<file path="src/rtl/mem_pkg.sv">
// Shared types and decode helpers for the MEM stage.
// Build option: MEM_ALIGN_CHECK_EN (consumed by mem_align) enables address-alignment exceptions.
package mem_pkg;

  localparam int W_OPER = 6;
  localparam int W_REGF = 5;
  localparam int W_DATA = 32;
  localparam int W_ADDR = 32;
  localparam int W_TCNT = 16;

  // Operation codes; memory ops reuse the MIPS primary opcode values
  localparam logic [W_OPER-1:0] OP_NOP  = 6'h00;
  localparam logic [W_OPER-1:0] OP_ADDU = 6'h01;
  localparam logic [W_OPER-1:0] OP_SUBU = 6'h02;
  localparam logic [W_OPER-1:0] OP_AND  = 6'h03;
  localparam logic [W_OPER-1:0] OP_OR   = 6'h04;
  localparam logic [W_OPER-1:0] OP_LB   = 6'h20;
  localparam logic [W_OPER-1:0] OP_LH   = 6'h21;
  localparam logic [W_OPER-1:0] OP_LW   = 6'h23;
  localparam logic [W_OPER-1:0] OP_LBU  = 6'h24;
  localparam logic [W_OPER-1:0] OP_LHU  = 6'h25;
  localparam logic [W_OPER-1:0] OP_SB   = 6'h28;
  localparam logic [W_OPER-1:0] OP_SH   = 6'h29;
  localparam logic [W_OPER-1:0] OP_SW   = 6'h2B;

  // Byte-enable base patterns, shifted into place by the byte offset
  localparam logic [3:0] BE_BYTE = 4'b0001;
  localparam logic [3:0] BE_HALF = 4'b0011;
  localparam logic [3:0] BE_WORD = 4'b1111;

  typedef enum logic {IDLE, REQ} state_t;
  typedef enum logic [1:0] {SZ_B, SZ_H, SZ_W} size_t;

  // One MEM/WB boundary entry
  typedef struct packed {
    logic              valid;
    logic [W_OPER-1:0] oper;
    logic [W_REGF-1:0] rd;
    logic [W_DATA-1:0] data_a;
    logic [W_DATA-1:0] data_b;
    logic [W_ADDR-1:0] pc;
    logic              adel;
    logic              ades;
    logic              bus;
  } wb_t;

  function automatic logic is_load(input logic [W_OPER-1:0] op);
    return op inside {OP_LB, OP_LH, OP_LW, OP_LBU, OP_LHU};
  endfunction

  function automatic logic is_store(input logic [W_OPER-1:0] op);
    return op inside {OP_SB, OP_SH, OP_SW};
  endfunction

  function automatic size_t acc_size(input logic [W_OPER-1:0] op);
    case (op)
      OP_LB, OP_LBU, OP_SB: return SZ_B;
      OP_LH, OP_LHU, OP_SH: return SZ_H;
      default:              return SZ_W;
    endcase
  endfunction

  function automatic logic ld_signed(input logic [W_OPER-1:0] op);
    return op inside {OP_LB, OP_LH};
  endfunction

endpackage

</file>
<file path="src/rtl/mem_align.sv">
// Combinational lane steering: store replication / byte enables, load
// extraction / extension, and misalignment detection.
// Build option: MEM_ALIGN_CHECK_EN enables misalignment detection; otherwise misalign = 0.
module mem_align
  import mem_pkg::*;
(
  input  logic [W_OPER-1:0] acc_oper,
  input  logic [1:0]        acc_off,
  input  logic [W_DATA-1:0] store_data,
  output logic [3:0]        be,
  output logic [W_DATA-1:0] wdata,
  output logic              misalign,
  input  logic [W_OPER-1:0] ld_oper,
  input  logic [1:0]        ld_off,
  input  logic [W_DATA-1:0] rdata,
  output logic [W_DATA-1:0] ld_data
);

  logic [7:0]  ld_byte;
  logic [15:0] ld_half;

  // Store side: replicate the datum across lanes, enable only the target lanes
  always_comb begin
    be    = BE_WORD;
    wdata = store_data;
    if (is_store(acc_oper)) begin
      case (acc_size(acc_oper))
        SZ_B: begin
          be    = BE_BYTE << acc_off;
          wdata = {4{store_data[7:0]}};
        end
        SZ_H: begin
          be    = BE_HALF << {acc_off[1], 1'b0};
          wdata = {2{store_data[15:0]}};
        end
        default: begin
          be    = BE_WORD;
          wdata = store_data;
        end
      endcase
    end
  end

`ifdef MEM_ALIGN_CHECK_EN
  // Halfwords need addr[0]=0, words need addr[1:0]=0
  always_comb begin
    misalign = 1'b0;
    if (is_load(acc_oper) || is_store(acc_oper)) begin
      case (acc_size(acc_oper))
        SZ_H:    misalign = acc_off[0];
        SZ_W:    misalign = (acc_off != 2'b00);
        default: misalign = 1'b0;
      endcase
    end
  end
`else
  assign misalign = 1'b0;
`endif

  // Load side: little-endian lane pick, then sign or zero extend
  always_comb begin
    ld_byte = rdata[8*ld_off +: 8];
    ld_half = ld_off[1] ? rdata[31:16] : rdata[15:0];
    case (acc_size(ld_oper))
      SZ_B:    ld_data = ld_signed(ld_oper) ? {{24{ld_byte[7]}}, ld_byte}
                                            : {24'b0, ld_byte};
      SZ_H:    ld_data = ld_signed(ld_oper) ? {{16{ld_half[15]}}, ld_half}
                                            : {16'b0, ld_half};
      default: ld_data = rdata;
    endcase
  end

endmodule

</file>
<file path="src/rtl/mem_access.sv">
// MEM stage of the five-stage MIPS pipeline: data-bus handshake, stall
// generation, load extraction and the MEM/WB register.
// Build option: MEM_ALIGN_CHECK_EN turns misaligned accesses into exc_adel/exc_ades
// without a bus request.
module mem_access
  import mem_pkg::*;
#(
  parameter int unsigned BUS_TIMEOUT = 255
) (
  input  logic              clk,
  input  logic              rst,
  input  logic              in_valid,
  input  logic [W_OPER-1:0] oper_i,
  input  logic [W_REGF-1:0] rd_regf_i,
  input  logic [W_DATA-1:0] rd_data_a_i,
  input  logic [W_DATA-1:0] store_data_i,
  input  logic [W_ADDR-1:0] pc_i,
  output logic              stall,
  output logic              dbus_req,
  output logic              dbus_we,
  output logic [3:0]        dbus_be,
  output logic [W_ADDR-1:0] dbus_addr,
  output logic [W_DATA-1:0] dbus_wdata,
  input  logic              dbus_ack,
  input  logic [W_DATA-1:0] dbus_rdata,
  output logic              wb_valid,
  output logic [W_OPER-1:0] oper_o,
  output logic [W_REGF-1:0] rd_regf_o,
  output logic [W_DATA-1:0] rd_data_a_o,
  output logic [W_DATA-1:0] rd_data_b_o,
  output logic [W_ADDR-1:0] pc_o,
  output logic              exc_adel,
  output logic              exc_ades,
  output logic              exc_bus
);

  localparam logic [W_TCNT-1:0] TMO_LAST =
    W_TCNT'((BUS_TIMEOUT == 0) ? 0 : BUS_TIMEOUT - 1);
  localparam logic TMO_EN = (BUS_TIMEOUT != 0);

  state_t            state;
  logic [W_TCNT-1:0] tcnt;

  // Transaction context held for the whole REQ phase
  logic [W_OPER-1:0] h_oper;
  logic [W_REGF-1:0] h_rd;
  logic [W_DATA-1:0] h_addr;
  logic [W_ADDR-1:0] h_pc;

  // wb is the MEM/WB register; pend holds a one-cycle result that collided
  // with a bus completion on the ack cycle, so program order is kept
  wb_t wb, pend, imm_res, cmp_res;

  logic              accept, in_mem, mis, go_bus, imm;
  logic              ack_done, tmo, cmp;
  logic [3:0]        be_n;
  logic [W_DATA-1:0] wdata_n, ld_data;

  mem_align u_align (
    .acc_oper   (oper_i),
    .acc_off    (rd_data_a_i[1:0]),
    .store_data (store_data_i),
    .be         (be_n),
    .wdata      (wdata_n),
    .misalign   (mis),
    .ld_oper    (h_oper),
    .ld_off     (h_addr[1:0]),
    .rdata      (dbus_rdata),
    .ld_data    (ld_data)
  );

  assign stall    = (state == REQ) && !dbus_ack;
  assign accept   = in_valid && !stall;
  assign in_mem   = is_load(oper_i) || is_store(oper_i);
  assign go_bus   = accept && in_mem && !mis;
  assign imm      = accept && (!in_mem || mis);
  assign ack_done = (state == REQ) && dbus_ack;
  assign tmo      = TMO_EN && (state == REQ) && !dbus_ack && (tcnt == TMO_LAST);
  assign cmp      = ack_done || tmo;

  // Result of an instruction that finishes without the bus
  always_comb begin
    imm_res        = '0;
    imm_res.valid  = 1'b1;
    imm_res.oper   = oper_i;
    imm_res.rd     = in_mem ? '0 : rd_regf_i;
    imm_res.data_a = rd_data_a_i;
    imm_res.pc     = pc_i;
    imm_res.adel   = mis && is_load(oper_i);
    imm_res.ades   = mis && is_store(oper_i);
  end

  // Result of a bus transaction that completes (ack) or aborts (timeout)
  always_comb begin
    cmp_res        = '0;
    cmp_res.valid  = 1'b1;
    cmp_res.oper   = h_oper;
    cmp_res.rd     = (ack_done && is_load(h_oper)) ? h_rd : '0;
    cmp_res.data_a = h_addr;
    cmp_res.data_b = (ack_done && is_load(h_oper)) ? ld_data : '0;
    cmp_res.pc     = h_pc;
    cmp_res.bus    = tmo;
  end

  // Bus FSM with registered request outputs and held transaction context
  always_ff @(posedge clk) begin
    if (rst) begin
      state      <= IDLE;
      tcnt       <= '0;
      dbus_req   <= 1'b0;
      dbus_we    <= 1'b0;
      dbus_be    <= '0;
      dbus_addr  <= '0;
      dbus_wdata <= '0;
      h_oper     <= '0;
      h_rd       <= '0;
      h_addr     <= '0;
      h_pc       <= '0;
    end else begin
      case (state)
        IDLE: begin
          if (go_bus) state <= REQ;
        end
        REQ: begin
          if (cmp && !go_bus) state <= IDLE;
        end
        default: state <= IDLE;
      endcase

      if (go_bus) begin
        tcnt       <= '0;
        dbus_req   <= 1'b1;
        dbus_we    <= is_store(oper_i);
        dbus_be    <= be_n;
        dbus_addr  <= {rd_data_a_i[W_DATA-1:2], 2'b00};
        dbus_wdata <= is_store(oper_i) ? wdata_n : '0;
        h_oper     <= oper_i;
        h_rd       <= rd_regf_i;
        h_addr     <= rd_data_a_i;
        h_pc       <= pc_i;
      end else if (cmp) begin
        tcnt       <= '0;
        dbus_req   <= 1'b0;
        dbus_we    <= 1'b0;
        dbus_be    <= '0;
        dbus_addr  <= '0;
        dbus_wdata <= '0;
      end else if (state == REQ) begin
        tcnt <= tcnt + 1'b1;
      end
    end
  end

  // MEM/WB register: completion first, then any parked result, then new work
  always_ff @(posedge clk) begin
    if (rst) begin
      wb   <= '0;
      pend <= '0;
    end else if (cmp) begin
      wb   <= cmp_res;
      pend <= imm ? imm_res : '0;
    end else if (pend.valid) begin
      wb   <= pend;
      pend <= imm ? imm_res : '0;
    end else begin
      wb   <= imm ? imm_res : '0;
      pend <= '0;
    end
  end

  assign wb_valid    = wb.valid;
  assign oper_o      = wb.oper;
  assign rd_regf_o   = wb.rd;
  assign rd_data_a_o = wb.data_a;
  assign rd_data_b_o = wb.data_b;
  assign pc_o        = wb.pc;
  assign exc_adel    = wb.adel;
  assign exc_ades    = wb.ades;
  assign exc_bus     = wb.bus;

endmodule

</file>
<file path="config.mk">
export PLATFORM = ihp-sg13g2
export DESIGN_NAME = mem_access
export DESIGN_NICKNAME = d
export VERILOG_FILES = /design/src/rtl/mem_pkg.sv /design/src/rtl/mem_align.sv /design/src/rtl/mem_access.sv
export SDC_FILE = /design/constraint.sdc
export NUM_CORES = 1
export LEC_CHECK = 0
export BUFFER_PORTS_ARGS = -buffer_cell sg13g2_buf_2
export CORE_AREA = 20 20 255 258
export DETAILED_ROUTE_END_ITERATION = 10
export DIE_AREA = 0 0 275 278
export PLACE_DENSITY = 0.71
export SKIP_LAST_GASP = 1
export SLEW_MARGIN = 20
export SYNTH_ARGS = -nofsm -noshare
export SYNTH_HDL_FRONTEND = slang
export SYNTH_SLANG_ARGS = --single-unit
</file>
<file path="constraint.sdc">
create_clock -name clk -period 1.8 [get_ports clk]
set_input_delay 0.18 -clock clk [delete_from_list [all_inputs] [get_ports clk]]
set_output_delay 0.18 -clock clk [all_outputs]
set_load 0.02 [all_outputs]
</file>
==> impl_metrics.yaml <==
outcome:
  status: "finished clean"
sta:
  max_slew.worst_pin.slew_ps: 397
  whs_ps: 34.6
  rsz0062_at_grt: "no"
  fmax_mhz: 600
  slew_headroom_pct: 84.2
  worst_clock_skew_ps: 14.8
  fin_crit_sh_pct: 92.5
  setup-tns-final_ps: 0
  drv_fanout: 0
  setup_viol: 0
  period_needed_ps: 1670
  hold_viol_final: 0
  drv_slew: 0
worst_setup_path:
  regToRegSetupSlack_ps: 130
  r2r_cells: 8
  startpoint_type: "register"
  crit_path_max_fanout: 8
  rr_endpoint: "pend[25]"
  end_kind: "register"
  worst_ep_arrival_time_ps: 1870
  regToRegStartpoint: "tcnt[1]"
  critPathKind: "register to register"
  cp.required_ps: 2000
clock_network:
  h-tree-depth: 3
  clockBufferDepth: 3
  cts_buffers: 53
  cts-root-buf: "buf_8"
  clock-sinks: 345
  clk_pin_slew_ps: 30
  cts_tree: "built"
  clk_latency_ps: 320
global_route:
  antenna_found_initial: 0
  grt_pass1_vias: 12511
  grt_pass1_wl_um: 91300
  grt_usage_pct: 10.1
  overflow: 0
  grt_max_degree: 9
synth:
  synth_seq_cells: 345
  yosysTopAreaCell: "dfrbpq_1"
  synth.top_cell.area_share_pct: 61.7
  synthMuxAreaShare_pct: 2.26
  ys_seq_area_share_pct: 61.7
  ys_types: 40
  synthTopCellsByArea: "dfrbpq_1 (62%), nand2_1 (6.5%), a21oi_1 (4.6%)"
  synth_comb_area_leader: "simple AND/OR/NAND/NOR gates"
  synth_compound_area_share_pct: 11.6
  yosys_warnings: 1
  synth_ff_type: "dfrbpq_1"
  synth_common_cells: "dfrbpq_1 (345), nand2_1 (246), a21oi_1 (138)"
  synth_xor_area_share_pct: 0.848
  yosys.area_share.simple_pct: 17.4
  synth_most_common_cell: "dfrbpq_1"
  syn_inst: 1455
  synth_area_sq_mm: 0.0274
  avgSynthCellArea_sq_um: 18.8
run:
  maxCapViolCount: 0
placement:
  dp_hpwl_um: 48100
  routabilityCongestion: 0.583
  place_inst: 2156
  portBuffers: 320
min_path:
  holdPathStages: 2
  hold_start: "pc_i[31]"
  holdPathEnd: "pend[34]"
  hold_class: "input pin to register"
detailed_routing:
  route.detailed.drc: 0
  viasPerCell: 5.37
  wl_per_cell_um: 27.0
  vias: 12153
  drt_iter0_markers: 619
  drtPass1Iterations: 5
  ant_nets: 0
  wirelength_um: 61000
die:
  core-area_sq_mm: 0.0550
  row_count: 62
  die_area_sq_mm: 0.0765
  io_pins: 325
  fp.dieW_um: 275
  start_util_pct: 49.8
  chipHeight_um: 278
  tap_cells: 0
pwr:
  peakVddDrop_mv: 7.41
  clockPowerShare_pct: 36.2
  p_total_mw: 18.0
  power_switching_mw: 2.80
  internal-power_mw: 15.2
  p_per_area_mw_per_mm2: 502
  seq_power_share_pct: 58.9
  combinationalPowerShare_pct: 4.9
  p_leak_nw: 1420
  switching_share_pct: 15.5
final_layout:
  nNetsFinal: 2401
  diodes: 0
  instances_no_fill: 2262
  area_growth_pct: 31.3
  drive_above_1_share_pct: 18.3
  post-route-util_pct: 65.3
worst max-delay path, cell delays in order, from the launching register on:
cell	delay (ps)
dfrbpq_1	210
nand4_1	250
nor2_2	180
a221oi_1	200
nor2_2	110
buf_2	170
buf_2	120
buf_1	170
and2_1	130
timing repair:
action	CTS	global route
hold buffers	27	20
setup buffers	0	0
resized for setup	0	0
endpoints found under the hold margin	27	20
endpoints found under the setup margin	0	0
registers in the layout (all words and copies together), names as in the netlist:
register and flops:
tcnt 16, h_rd 5, pc_o 32, dbus_req 1, h_addr 32, h_oper 6, dbus_be 4, rd_regf_o 5
exc_bus 1, wb_valid 1, dbus_wdata 32, oper_o 6, h_pc 32, rd_data_b_o 32, state 1, pend 76
dbus_addr 30, rd_data_a_o 32, dbus_we 1
power by group through the flow:
stage	clock network, mW	registers [mW]	logic, mW
finish	6.52	10.6	0.888
CTS	6.59	10.6	0.846
global placement	0	10.7	0.793
floorplan	0	10.7	0.397
detailed placement	0	10.7	0.805
global route	6.84	10.6	0.980
placed cells by master, fill, tap and decap left out, types with 86 or more instances in the layout:
master | netlist | layout
a21oi_1 | 138 | 138
dfrbpq_1 | 345 | 345
buf_1 | 81 | 144
nor2_1 | 107 | 107
and2_1 | 88 | 88
buf_2 | 36 | 339
nand2_1 | 246 | 246
a221oi_1 | 86 | 86
nor3_1 | 87 | 87
tiehi | 1 | 345
area by class of cell:
class	instances	area (sq um)
fill	2677	19100
clock inverter	1	5.44
clock buffer	58	2430
timing repair buffer	536	5010
sequential	345	16900
inverter	47	263
multi-input combinational	926	8780
tie	349	2530
worst max path at each step:
stage                      to  depth (start not counted)       from  slack (ps)
floorplan            pend[68]                          8   tcnt[12]         570
detailed placement   pend[25]                         10   dbus_ack         140
CTS                  pend[25]                          8    tcnt[2]         140
global route         pend[32]                          8    tcnt[1]          20
finish               pend[25]                          8    tcnt[1]         130
global placement    h_addr[8]                          8  oper_i[4]         230
per-stage QoR:
step,cell area (sq um),setup slack (ps)
after global placement,32700,228
final,35900,134
after global routing,35900,18.4
after detailed placement,32700,138
after floorplan,29900,566
after CTS,35600,137
routing by layer:
metal   vias up  GRT usage [%]  routed length (um)
Metal5        -              0                   0
Metal3      234           16.0               26600
Metal1     6472              -                   -
Metal2     5447           25.7               33100
Metal4        0              0                1270
kinds of logic (layout without fill, tap and decap cells):
family / after synthesis / count (layout)
mux: 33 / 33
compound gates: 292 / 292
xor+xnor: 16 / 16
simple gates: 585 / 585
flops: 345 / 345
buf+inv: 182 / 642
other cells: 2 / 349
Note: power is estimated with default switching activity, not from simulation.
